File: src/rtl/vga_init_if.sv
// Video timing bus between the timing generator and downstream drawing stages.
// The master drives every field, and each slave only reads them.
interface vga_init_if;
  logic [10:0] hcount;
  logic [10:0] vcount;
  logic        hsync;
  logic        vsync;
  logic        hblnk;
  logic        vblnk;

  modport master (output hcount, vcount, hsync, vsync, hblnk, vblnk);
  modport slave  (input  hcount, vcount, hsync, vsync, hblnk, vblnk);
endinterface

File: src/rtl/vga_timing_gen.sv
// Raster timing generator: position counters plus sync/blank flags and line/frame strobes.
// Define VGA_FRAME_CNT_EN to add the 16-bit frame_cnt output.
module vga_timing_gen #(
  parameter int unsigned H_ACTIVE = 1024,
  parameter int unsigned H_FP     = 24,
  parameter int unsigned H_SYNC   = 136,
  parameter int unsigned H_BP     = 160,
  parameter int unsigned V_ACTIVE = 768,
  parameter int unsigned V_FP     = 3,
  parameter int unsigned V_SYNC   = 6,
  parameter int unsigned V_BP     = 29
) (
  input  logic       clk,
  input  logic       rst,
  vga_init_if.master vga_out,
  output logic       frame_start,
`ifdef VGA_FRAME_CNT_EN
  output logic       line_start,
  output logic [15:0] frame_cnt
`else
  output logic       line_start
`endif
);

  localparam int unsigned H_TOTAL = H_ACTIVE + H_FP + H_SYNC + H_BP;
  localparam int unsigned V_TOTAL = V_ACTIVE + V_FP + V_SYNC + V_BP;

  localparam logic [10:0] H_LAST   = 11'(H_TOTAL - 1);
  localparam logic [10:0] V_LAST   = 11'(V_TOTAL - 1);
  localparam logic [10:0] H_BLK    = 11'(H_ACTIVE);
  localparam logic [10:0] H_SYN_LO = 11'(H_ACTIVE + H_FP);
  localparam logic [10:0] H_SYN_HI = 11'(H_ACTIVE + H_FP + H_SYNC);
  localparam logic [10:0] V_BLK    = 11'(V_ACTIVE);
  localparam logic [10:0] V_SYN_LO = 11'(V_ACTIVE + V_FP);
  localparam logic [10:0] V_SYN_HI = 11'(V_ACTIVE + V_FP + V_SYNC);

  logic        running;
  logic [10:0] hcount, vcount;
  logic [10:0] h_nxt, v_nxt;
  logic        hsync, vsync, hblnk, vblnk;
  logic        hsync_nxt, vsync_nxt, hblnk_nxt, vblnk_nxt;
  logic        frame_nxt, line_nxt;

  // The first cycle out of reset holds (0,0) so that it shows up with both strobes set.
  always_comb begin
    h_nxt = hcount;
    v_nxt = vcount;
    if (running) begin
      if (hcount == H_LAST) begin
        h_nxt = '0;
        v_nxt = (vcount == V_LAST) ? '0 : vcount + 11'd1;
      end else begin
        h_nxt = hcount + 11'd1;
      end
    end
  end

  always_comb begin
    hblnk_nxt = (h_nxt >= H_BLK);
    hsync_nxt = (h_nxt >= H_SYN_LO) && (h_nxt < H_SYN_HI);
    vblnk_nxt = (v_nxt >= V_BLK);
    vsync_nxt = (v_nxt >= V_SYN_LO) && (v_nxt < V_SYN_HI);
    line_nxt  = (h_nxt == '0);
    frame_nxt = (h_nxt == '0) && (v_nxt == '0);
  end

  always_ff @(posedge clk) begin
    if (rst) begin
      running     <= 1'b0;
      hcount      <= '0;
      vcount      <= '0;
      hsync       <= 1'b0;
      vsync       <= 1'b0;
      hblnk       <= 1'b0;
      vblnk       <= 1'b0;
      frame_start <= 1'b0;
      line_start  <= 1'b0;
    end else begin
      running     <= 1'b1;
      hcount      <= h_nxt;
      vcount      <= v_nxt;
      hsync       <= hsync_nxt;
      vsync       <= vsync_nxt;
      hblnk       <= hblnk_nxt;
      vblnk       <= vblnk_nxt;
      frame_start <= frame_nxt;
      line_start  <= line_nxt;
    end
  end

`ifdef VGA_FRAME_CNT_EN
  // Counts completed frames, so the frame_start that comes straight out of reset is not counted.
  always_ff @(posedge clk) begin
    if (rst) begin
      frame_cnt <= '0;
    end else if (frame_nxt && running) begin
      frame_cnt <= frame_cnt + 16'd1;
    end
  end
`endif

  assign vga_out.hcount = hcount;
  assign vga_out.vcount = vcount;
  assign vga_out.hsync  = hsync;
  assign vga_out.vsync  = vsync;
  assign vga_out.hblnk  = hblnk;
  assign vga_out.vblnk  = vblnk;

endmodule

File: src/flat_wrapper.sv
// flat-port wrapper written by rule: the top's interface ports become plain ports
module vga_timing_gen_flat 
#(
  parameter int unsigned H_ACTIVE = 1024,
  parameter int unsigned H_FP     = 24,
  parameter int unsigned H_SYNC   = 136,
  parameter int unsigned H_BP     = 160,
  parameter int unsigned V_ACTIVE = 768,
  parameter int unsigned V_FP     = 3,
  parameter int unsigned V_SYNC   = 6,
  parameter int unsigned V_BP     = 29
)
  (clk, rst, frame_start, line_start, vga_out_hcount, vga_out_vcount, vga_out_hsync, vga_out_vsync, vga_out_hblnk, vga_out_vblnk);
  vga_init_if vga_out_i ();
  input  logic clk;
  input  logic rst;
  output logic frame_start;
  output logic line_start;
  output wire logic [$bits(vga_out_i.hcount)-1:0] vga_out_hcount;
  output wire logic [$bits(vga_out_i.vcount)-1:0] vga_out_vcount;
  output wire logic [$bits(vga_out_i.hsync)-1:0] vga_out_hsync;
  output wire logic [$bits(vga_out_i.vsync)-1:0] vga_out_vsync;
  output wire logic [$bits(vga_out_i.hblnk)-1:0] vga_out_hblnk;
  output wire logic [$bits(vga_out_i.vblnk)-1:0] vga_out_vblnk;
  assign vga_out_hcount = vga_out_i.hcount;
  assign vga_out_vcount = vga_out_i.vcount;
  assign vga_out_hsync = vga_out_i.hsync;
  assign vga_out_vsync = vga_out_i.vsync;
  assign vga_out_hblnk = vga_out_i.hblnk;
  assign vga_out_vblnk = vga_out_i.vblnk;
  vga_timing_gen #(.H_ACTIVE(H_ACTIVE), .H_FP(H_FP), .H_SYNC(H_SYNC), .H_BP(H_BP), .V_ACTIVE(V_ACTIVE), .V_FP(V_FP), .V_SYNC(V_SYNC), .V_BP(V_BP)) u_core (.clk(clk), .rst(rst), .vga_out(vga_out_i), .frame_start(frame_start), .line_start(line_start));
endmodule
File: config.mk
export PLATFORM = asap7
export DESIGN_NAME = vga_timing_gen_flat
export DESIGN_NICKNAME = d
export VERILOG_FILES = /design/src/rtl/vga_init_if.sv /design/src/rtl/vga_timing_gen.sv /design/src/flat_wrapper.sv
export SDC_FILE = /design/constraint.sdc
export NUM_CORES = 1
export LEC_CHECK = 0
export ABC_AREA = 1
export BUFFER_PORTS_ARGS = -buffer_cell BUFx2_ASAP7_75t_R
export CAP_MARGIN = 20
export CORE_MARGIN = 1.2
export CORE_UTILIZATION = 63
export CORNER = TC
export DETAILED_ROUTE_END_ITERATION = 12
export HOLD_SLACK_MARGIN = 12.0
export PLACE_DENSITY = 0.87
export SKIP_CTS_REPAIR_TIMING = 1
export SYNTH_ARGS = -nofsm -noshare
export SYNTH_HDL_FRONTEND = slang
export SYNTH_SLANG_ARGS = --single-unit
File: constraint.sdc
# times in ps, capacitances in fF
create_clock -name clk -period 543 [get_ports clk]
set_input_delay 0 -clock clk [delete_from_list [all_inputs] [get_ports clk]]
set_output_delay 0 -clock clk [all_outputs]
set_load 0.5 [all_outputs]
[Word-level counts from Yosys, hierarchy flattened]
Cells that the tools add are included.
Operators by class
  add/sub/neg operators: 2
  $lt $le $gt $ge: 6
  equality and inequality tests: 2
  mux-type cells: 6
  reductions and logical operators: 5
Operators by type and width (count)
  $mux W11: 5
  $add A11 B1 Y11 const B: 2
  $ge A11 B10 Y1 const B: 2
  $ge A11 B11 Y1 const B: 2
  $logic_not A11 Y1: 2
  $eq A11 B10 Y1 const B: 1
  $eq A11 B11 Y1 const B: 1
  $lt A11 B10 Y1 const B: 1
  $lt A11 B11 Y1 const B: 1
  $logic_and A1 B1 Y1: 3
  $mux W1: 1
Storage, ports and cells
  register bits: 29
  bits of input ports: 2
  output and inout port bits: 28
  logic and storage cells: 30

[Longest topological paths before layout]
Gate-level depths: netlist of the first run.
  depth in word-level cells: 6
  mapped depth: 12
  mapped depth without buffers: 12

[Least setup slack after synthesis of the first run]
Ideal clock, no wire load.
  path kind: flip-flop to flip-flop
  from: register u_core.hcount[0], in the netlist u_core.vga_out.hcount[0]
  to: register u_core.vsync, in the netlist u_core.vga_out.vsync
  data arrival time: 273.6 ps
  required time: 523.0 ps
  setup slack: 249.4 ps
  cell stages (with the launch flop): 11
  clock period less this slack: 293.6 ps
  path through: DFFHQNx1 NOR2x1 NAND3x2 NOR2x2 BUFx12f NAND3x1 NAND2x2 AND2x2 OAI21x1 NAND2x2 NOR2x2
Between the ends
  longest elaborated chain between the ends: 5
Ends and longest elaborated chain
  start: declaration: line vga_timing_gen.sv:38  | logic [10:0] hcount, vcount;
  start signal: assignment: line vga_timing_gen.sv:80  | hcount <= h_nxt;
  $eq A11 B11 Y1 *: line vga_timing_gen.sv:49  | if (hcount == H_LAST) begin
  $mux W11 *: line vga_timing_gen.sv:49
  $mux W11 *: line vga_timing_gen.sv:48  | if (running) begin
  $ge A11 B10 Y1 or $lt A11 B10 Y1 (tied branches): line vga_timing_gen.sv:62  | vsync_nxt = (v_nxt >= V_SYN_LO) && (v_nxt < V_SYN_HI);
  $logic_and A1 B1 Y1 *: line vga_timing_gen.sv:62
  end signal: assignment: line vga_timing_gen.sv:83  | vsync <= vsync_nxt;
  end: declaration: line vga_timing_gen.sv:40  | logic hsync, vsync, hblnk, vblnk;
Every way passes the cells marked *; elsewhere a longest branch is shown, timed or not.
A chain may end at the register's enable or synchronous reset.

[Worst setup path in the final report of the first run]
  from: register u_core.hcount[0], in the netlist u_core.vga_out.hcount[0]
  to: register u_core.frame_start
Between the ends
  longest elaborated chain between the ends: 5
Ends and longest elaborated chain
  $add A11 B1 Y11 or $eq A11 B11 Y1 (tied branches): line vga_timing_gen.sv:53, vga_timing_gen.sv:49
  $mux W11: line vga_timing_gen.sv:49
  $mux W11: line vga_timing_gen.sv:48
  $logic_not A11 Y1: line vga_timing_gen.sv:64  | frame_nxt = (h_nxt == '0) && (v_nxt == '0);
  $logic_and A1 B1 Y1 *: line vga_timing_gen.sv:64
  end signal: assignment: line vga_timing_gen.sv:86  | frame_start <= frame_nxt;
  end: declaration: line vga_timing_gen.sv:16  | output logic frame_start,
Marked as above.

==> results of run 1 <==
## per-stage QoR
stage | area [um^2] | total power, uW
finish | 32.9 | 97.9
floorplan | 29.5 | 73.1
global placement | 32.3 | 74.5
global route | 32.9 | 101
CTS | 32.6 | 97.9
detailed placement | 32.3 | 74.5
## worst min path at each step
stage	slack, ps	depth (start not counted)	to	startpoint
3_5_place_dp	40	2	u_core.vga_out.hcount[0]$_SDFF_PP0_	rst
2_1_floorplan	26	2	u_core.vga_out.hcount[0]$_SDFF_PP0_	rst
6_report	15	4	u_core.running$_DFF_P_	rst
4_1_cts	-28	2	u_core.vga_out.hcount[0]$_SDFF_PP0_	rst
3_3_place_gp	40	2	u_core.vga_out.hcount[2]$_SDFF_PP0_	rst
5_1_grt	17	4	u_core.running$_DFF_P_	rst
## critical path: stages, from the launching register on
cell	delay, ps
DFFHQNx1	87
NOR2x1	29
NAND3x2	30
NOR2x2	37
NAND2x1	37
NOR2x1	18
XOR2x2	41
NAND3x1	19
NOR3x1	17
## power by group
group | internal [uW] | total, uW | switching, uW
sequential | 61.9 | 63.4 | 1.51
clock | 6.59 | 25.9 | 19.3
combinational | 3.62 | 8.64 | 5.00
## state kept, by name (all words and copies together), names as in the netlist
| name | flops |
|---|---|
| u_core.frame_start | 1 |
| u_core.line_start | 1 |
| u_core.running | 1 |
| u_core.vga_out.hblnk | 1 |
| u_core.vga_out.hcount | 10 |
| u_core.vga_out.hsync | 1 |
| u_core.vga_out.vblnk | 1 |
| u_core.vga_out.vcount | 11 |
| u_core.vga_out.vsync | 1 |
## area by class of cell
class | count | share of cell area, %
multi-input combinational | 165 | 56.8
sequential | 28 | 24.8
timing repair buffer | 33 | 7.31
inverter | 42 | 5.98
tap | 48 | 4.25
clock buffer | 3 | 0.665
clock inverter | 1 | 0.222
## cells in the mapped netlist
library cell / count / share of area (%)
NOR2x1: 41 / 12
INVx1: 36 / 5.3
NAND2x1: 31 / 9.2
DFFHQNx1: 28 / 28
AND2x2: 18 / 5.3
AOI21x1: 13 / 5.1
NAND3x1: 11 / 6.0
XOR2x2: 8 / 4.4
NOR2x2: 7 / 3.5
AND3x1: 6 / 1.8
NOR3x1: 6 / 3.3
INVx2: 5 / 0.99
NAND2x2: 5 / 2.5
OAI21x1: 5 / 2.0
AO21x1: 3 / 0.89
NAND3x2: 3 / 3.0
BUFx2: 2 / 0.50
NOR3x2: 2 / 2.0
AND2x4: 1 / 0.50
AO21x2: 1 / 0.35
BUFx12f: 1 / 0.89
BUFx3: 1 / 0.30
BUFx6f: 1 / 0.50
INVx5: 1 / 0.35
OA21x2: 1 / 0.35
OR2x2: 1 / 0.30
OR4x1: 1 / 0.35
XNOR2x2: 1 / 0.54
## kinds of logic (layout without fill, tap and decap cells)
kind of cell           Yosys count  after routing  share of synthesized area, %
AO/OA/AOI/OAI                   23             23                          8.71
buffers and inverters           47             79                          8.86
XOR/XNOR                         9              9                          4.90
flip-flops                      28             28                          27.7
AND/OR/NAND/NOR                133            133                          49.8
## metal layers
metal	GRT usage (%)	share of wire [%]	vias up	wire length [um]
M5	2.26	3.6	0	17
M2	17.2	41	973	194
M6	0	0	0	0
M3	13.0	46	81	217
M7	0	0	-	0
M1	-	-	784	-
M4	2.27	9.1	20	43
==> key figures, run 1 <==
Detailed routing
  • Initial DRC Count: 32
  • Initial DRT Pass Iterations: 3
  • ANT nets after route: 0
  • Per-cell routed wire length: about 1.5 um
  • Total wire length: ~470 um
  • Via count: 1858
  • Vias/cell: 5.81
  • Drt drc: 0

Yosys
  • Cell variety after synth: 28
  • Seq/Total Area, Yosys: ~28%
  • Synthesized area per cell: 0.123 um^2
  • Syn_nets: 242
  • Syn. warnings: 1
  • Synthesized flop and latch total: 28
  • Synth Cell Area: around 29 um^2
  • Syn Inst Count: 240

Timing
  • Min Tclk post-route: ~330 ps
  • Final worst slack: 211 ps
  • Relative slew slack: 62.4%
  • Period utilization: just over 60%
  • Final hold slack: approximately 15 ps
  • Final Setup Violations: 0
  • Final Max Slew Viols: 0
  • Fmax: 3010 MHz
  • Setup TNS: 0 ps
  • Fin. Hold Viols: 0
  • RSZ-0062 raised after global routing: no
  • Fin Clk Skew: 6.00 ps
  • Worst Tran Pin Value: 120 ps

Worst setup path
  • Kind of critical path: reg -> reg
  • Worst Reg2Reg Path Length in Cells: 8
  • Setup crit end: u_core.frame_start$_SDFF_PP0_
  • Crit. End Element: register
  • CP arrival: between 300 and 400 ps
  • Launch point of the worst path: u_core.vga_out.hcount[0]$_SDFF_PP0_
  • Slack of the worst reg-to-reg path: 211 ps
  • CP startpoint kind: register
  • FF-to-FF End: u_core.frame_start$_SDFF_PP0_
  • Critical R2R Launch: u_core.vga_out.hcount[0]$_SDFF_PP0_
  • Worst Path Max Fanout: 12
  • Worst Path Required: 583 ps

Global routing
  • Grt ovf: 0
  • All-Layer GR Usage: between 7 and 8%
  • First-pass GRT wire length: 797 um
  • Number of global-route vias before repair: 1812
  • Largest net degree at the start of global routing: 17

Floorplanning
  • Die X: 9.24 um
  • CORE AREA: roughly 44 um^2
  • Placement Rows: 24
  • Die area: 85.3 um^2
  • Io pins: 30
  • Die Ht: 9.24 um
  • Initial Util: approximately 67%

Placement
  • Port Buf Inserts: 29
  • Post-placement cell count: around 310
  • Place WS: 214 ps
  • Dpl hpwl: 389 um
  • Gpl congestion: ~0.50

Power
  • Cell Pwr Density: 2980 nW/um^2
  • Leak Pwr: just over 0.03 uW
  • Peak supply drop: between 0.9 and 1 mV

Layout
  • Multi-input logic area: 18.7 um^2
  • Ant. Diodes: 0
  • Share of post-route cells with drive strength above 1: 33.5%
  • Seq. cell area: 8.16 um^2
  • Post-layout utilization of the core: 75.2%
  • Area Overhead vs Synth: 11.7%
  • Fin cells: 320
  • Commonest non-fill, non-tap cell in the layout: NOR2x1
  • Most frequent cells in the layout: NOR2x1, INVx1, BUFx2
  • NumNets Final: 275
  • # fillers: 236

Run
  • Max cap viols: 0

CTS
  • CTS tree: done
  • H-tree levels: 1
  • CTS Sinks: 28
  • Clock transition at path regs: roughly 51 ps
  • Clock Tree Buf Depth: 2
  • Clock Latency Late Sink: 54 ps
  • Clock buffer count from CTS: 3
  • Root Buffer: BUFx2

Worst hold path
  • Hold WC Path Type: in -> reg

Status
  • Status: completed
No activity file was read; power rests on OpenSTA's default activity.
==> run 2, diff against run 1 <==
--- a/config.mk
+++ b/config.mk
@@ -5,15 +5,15 @@
 export SDC_FILE = /design/constraint.sdc
 export NUM_CORES = 1
 export LEC_CHECK = 0
-export ABC_AREA = 1
+export ABC_AREA = 0
 export BUFFER_PORTS_ARGS = -buffer_cell BUFx2_ASAP7_75t_R
 export CAP_MARGIN = 20
 export CORE_MARGIN = 1.2
-export CORE_UTILIZATION = 63
+export CORE_UTILIZATION = 56
 export CORNER = TC
 export DETAILED_ROUTE_END_ITERATION = 12
 export HOLD_SLACK_MARGIN = 12.0
-export PLACE_DENSITY = 0.87
+export PLACE_DENSITY = 0.81
 export SKIP_CTS_REPAIR_TIMING = 1
 export SYNTH_ARGS = -nofsm -noshare
 export SYNTH_HDL_FRONTEND = slang
==> constraint.sdc (replaced) <==
# times in ps, capacitances in fF
create_clock -name clk -period 320 [get_ports clk]
set_input_delay 0 -clock clk [delete_from_list [all_inputs] [get_ports clk]]
set_output_delay 0 -clock clk [all_outputs]
set_load 0.5 [all_outputs]
==> run 2 against run 1 <==
- the flow now finishes with violations (negative setup slack)
- final cell count decreased by 7.5%
- register-to-register slack worse by 220 ps
- core utilization fell by 0.84 points
- via count is 0.97% higher
- setup slack worse by 220 ps
- count of clock-buffer cells in the layout did not move
- die area shrank 8.8%
- critical path type unchanged
- critical endpoint unchanged
- largest power group unchanged
==> key figures, run 2 <==
Power
  • Cell Pwr Density: 5380 nW/um^2
  • Peak supply drop: 2.26 mV
  • Total chip power: between 150 and 200 uW
  • Leak Pwr: 0.0316 uW

Placement
  • Place WS: -11.7 ps
  • Gpl congestion: 0.503
  • Dpl hpwl: 388 um
  • Port Buf Inserts: 29
  • Cell Area, Placed: 28.4 um^2
  • Post-placement cell count: about 280

Yosys
  • Commonest cells in the netlist: INVx1, DFFHQNx1, AND2x2, NOR2x1, OR3x1
  • Synth Cell Area: 23.1 um^2
  • Largest area contributor in the netlist: DFFHQNx1
  • Synth Flop Type: DFFHQNx1
  • Synthesized area per cell: 0.124 um^2
  • Syn_nets: about 190
  • Count leader, synth: INVx1
  • Syn Inst Count: about 190
  • Synth top area share: a little over a third
  • Syn. warnings: 1
  • Fraction of registers with async set or reset after synthesis: 0%
  • Largest cells by area after synthesis: DFFHQNx1, XNOR2x2, INVx1
  • Synthesized flop and latch total: 28
  • Cell variety after synth: 30
  • Seq/Total Area, Yosys: between 30% and 40%

Layout
  • NumNets Final: 254
  • Fin cells: 296
  • Commonest non-fill, non-tap cell in the layout: BUFx2
  • Share of post-route cells with drive strength above 1: a little over two fifths
  • Top Registers: u_core.vga_out.vcount: 11 flops, u_core.vga_out.hcount: 10 flops
  • Design Area, Final: approximately 29 um^2
  • Biggest register: u_core.vga_out.vcount
  • Area Overhead vs Synth: 27.5%
  • Most frequent cells in the layout: BUFx2, BUFx3, INVx1
  • # fillers: 205
  • Largest register FFs: 11
  • Ant. Diodes: 0

CTS
  • Clock transition at path regs: 45 ps
  • CTS tree: done
  • CTS Sinks: 28
  • H-tree levels: 1
  • Clock Latency Late Sink: ~52 ps
  • Clock Tree Buf Depth: 2
  • Root Buffer: BUFx2
  • Clock buffer count from CTS: 3

Run
  • Max cap viols: 0

Floorplanning
  • Die Ht: 8.82 um
  • Die X: around 8.8 um
  • Initial Util: between 50% and 60%
  • Die area: approximately 78 um^2
  • Io pins: 30
  • Placement Rows: 23
  • CORE AREA: 39.6 um^2

Worst setup path
  • Crit. End Element: register
  • Worst Path Required: 360 ps
  • Kind of critical path: reg -> reg
  • Critical path cell sequence: OR2x2 -> OR5x1 -> BUFx3 -> OR4x1 -> XNOR2x2 -> NAND2x1 -> AND5x2
  • CP arrival: 372 ps
  • Setup crit end: u_core.frame_start$_SDFF_PP0_
  • Launch point of the worst path: u_core.vga_out.hcount[0]$_SDFF_PP0_
  • Worst Path Max Fanout: 7
  • Worst Reg2Reg Path Length in Cells: 7
  • CP max-delay cell: DFFHQNx1
  • CP startpoint kind: register
  • FF-to-FF End: u_core.frame_start$_SDFF_PP0_
  • Slack of the worst reg-to-reg path: -12 ps
  • Max stage delay on crit path: 69 ps
  • Critical R2R Launch: u_core.vga_out.hcount[0]$_SDFF_PP0_

Timing
  • Final worst slack: -12.4 ps
  • Final Max Slew Viols: 0
  • RSZ-0062 raised after global routing: yes
  • Fmax: roughly 3000 MHz
  • Final Setup Violations: 3
  • Period utilization: 104%
  • Relative slew slack: 61.5%
  • Worst Tran Pin Value: ~120 ps
  • Final hold slack: 14.2 ps
  • Min Tclk post-route: approximately 330 ps
  • Fin Clk Skew: 4.92 ps
  • Fin. Hold Viols: 0

Detailed routing
  • Vias/cell: 6.34
  • Wire length on M4: around 40 um
  • Per-cell routed wire length: 1.64 um
  • Initial DRC Count: 23
  • ANT nets after route: 0
  • M3 Routed Length: ~250 um
  • Via count: 1876
  • M2 Wirelength: 186 um
  • Drt drc: 0
  • Initial DRT Pass Iterations: 2
  • Total wire length: 484 um

Global routing
  • First-pass GRT wire length: 765 um
  • Number of global-route vias before repair: between 1500 and 2000
  • Grt ovf: 0
  • All-Layer GR Usage: 7.53%
  • Largest net degree at the start of global routing: 19

Status
  • Violated checks: negative setup slack
  • Status: complete, but fails checks

Worst hold path
  • Hold WC Path Type: in -> reg
[run 2: cell types whose count changed after synthesis, sizes merged, moves of 7 or more]
cell,before,now
NOR2,48,11
NAND2,36,8
AOI21,13,1
NAND3,14,2
INV,42,31
OR3,0,11
AND4,0,9
XNOR2,1,9
AND2,19,12
XOR2,8,1
[run 2: critical path, delay by kind of cell (launching register included)]
family | cells | cell delay (ps)
and+or+nand+nor | 5 | 187
DFF | 1 | 69
buffers and inverters | 1 | 33
xor gates and xnor gates | 1 | 31
[run 2: through the flow]
step                TNS, ps  utilization, %
floorplan             -20.9               -
detailed placement    -11.7            71.8
global placement      -4.47            71.8
global route          -44.9            74.4
CTS                   -18.7            72.3
finish                -16.1            74.4
[run 2: report_power, final]
| part | switching (uW) | total [uW] | internal [uW] | leakage [uW] |
|---|---|---|---|---|
| Clock | 29.4 | 39.3 | 9.88 | 0.000205 |
| Combinational | 6.21 | 13.9 | 7.63 | 0.0253 |
| Sequential | 0.951 | 105 | 104 | 0.00616 |
| Total | 36.6 | 158 | 122 | 0.0316 |
[run 2: cell families (layout without fill, tap and decap cells)]
kind of cell | after synthesis | in the layout | synth area share, %
AND/OR/NAND/NOR | 90 | 90 | 38.8
AO/OA/AOI/OAI | 22 | 22 | 10.9
flip-flops | 28 | 28 | 35.4
buffers and inverters | 37 | 100 | 8.08
XOR/XNOR | 10 | 10 | 6.94
[run 2: per-layer routing]
metal | global-route usage [%] | part of all wire (%) | up-vias
M7 | 0 | 0 | -
M6 | 0 | 0 | 0
M5 | 1.82 | 2.3 | 0
M4 | 1.69 | 8.3 | 17
M3 | 16.7 | 51 | 105
M2 | 15.9 | 38 | 984
M1 | - | - | 770
[run 2: final cells by class]
type	instances	area, um^2	share of cell area [%]
multi-input cells	122	13.1	44.4
flip-flops and latches	28	8.16	27.7
repair buffers	66	5.29	18.0
inverters	31	1.36	4.61
well taps	46	1.34	4.56
clock buffers	3	0.219	0.743
[run 2: how the worst min path moves through the flow]
stage | startpoint | end | slack, ps | cells after the start
2_1_floorplan | rst | u_core.vga_out.vcount[8]$_SDFF_PP0_ | 28 | 2
3_3_place_gp | rst | u_core.vga_out.vcount[8]$_SDFF_PP0_ | 36 | 2
3_5_place_dp | rst | u_core.vga_out.vcount[8]$_SDFF_PP0_ | 36 | 2
4_1_cts | rst | u_core.vga_out.vcount[8]$_SDFF_PP0_ | -27 | 2
5_1_grt | rst | u_core.line_start$_SDFF_PP0_ | 15 | 5
6_report | rst | u_core.line_start$_SDFF_PP0_ | 14 | 5
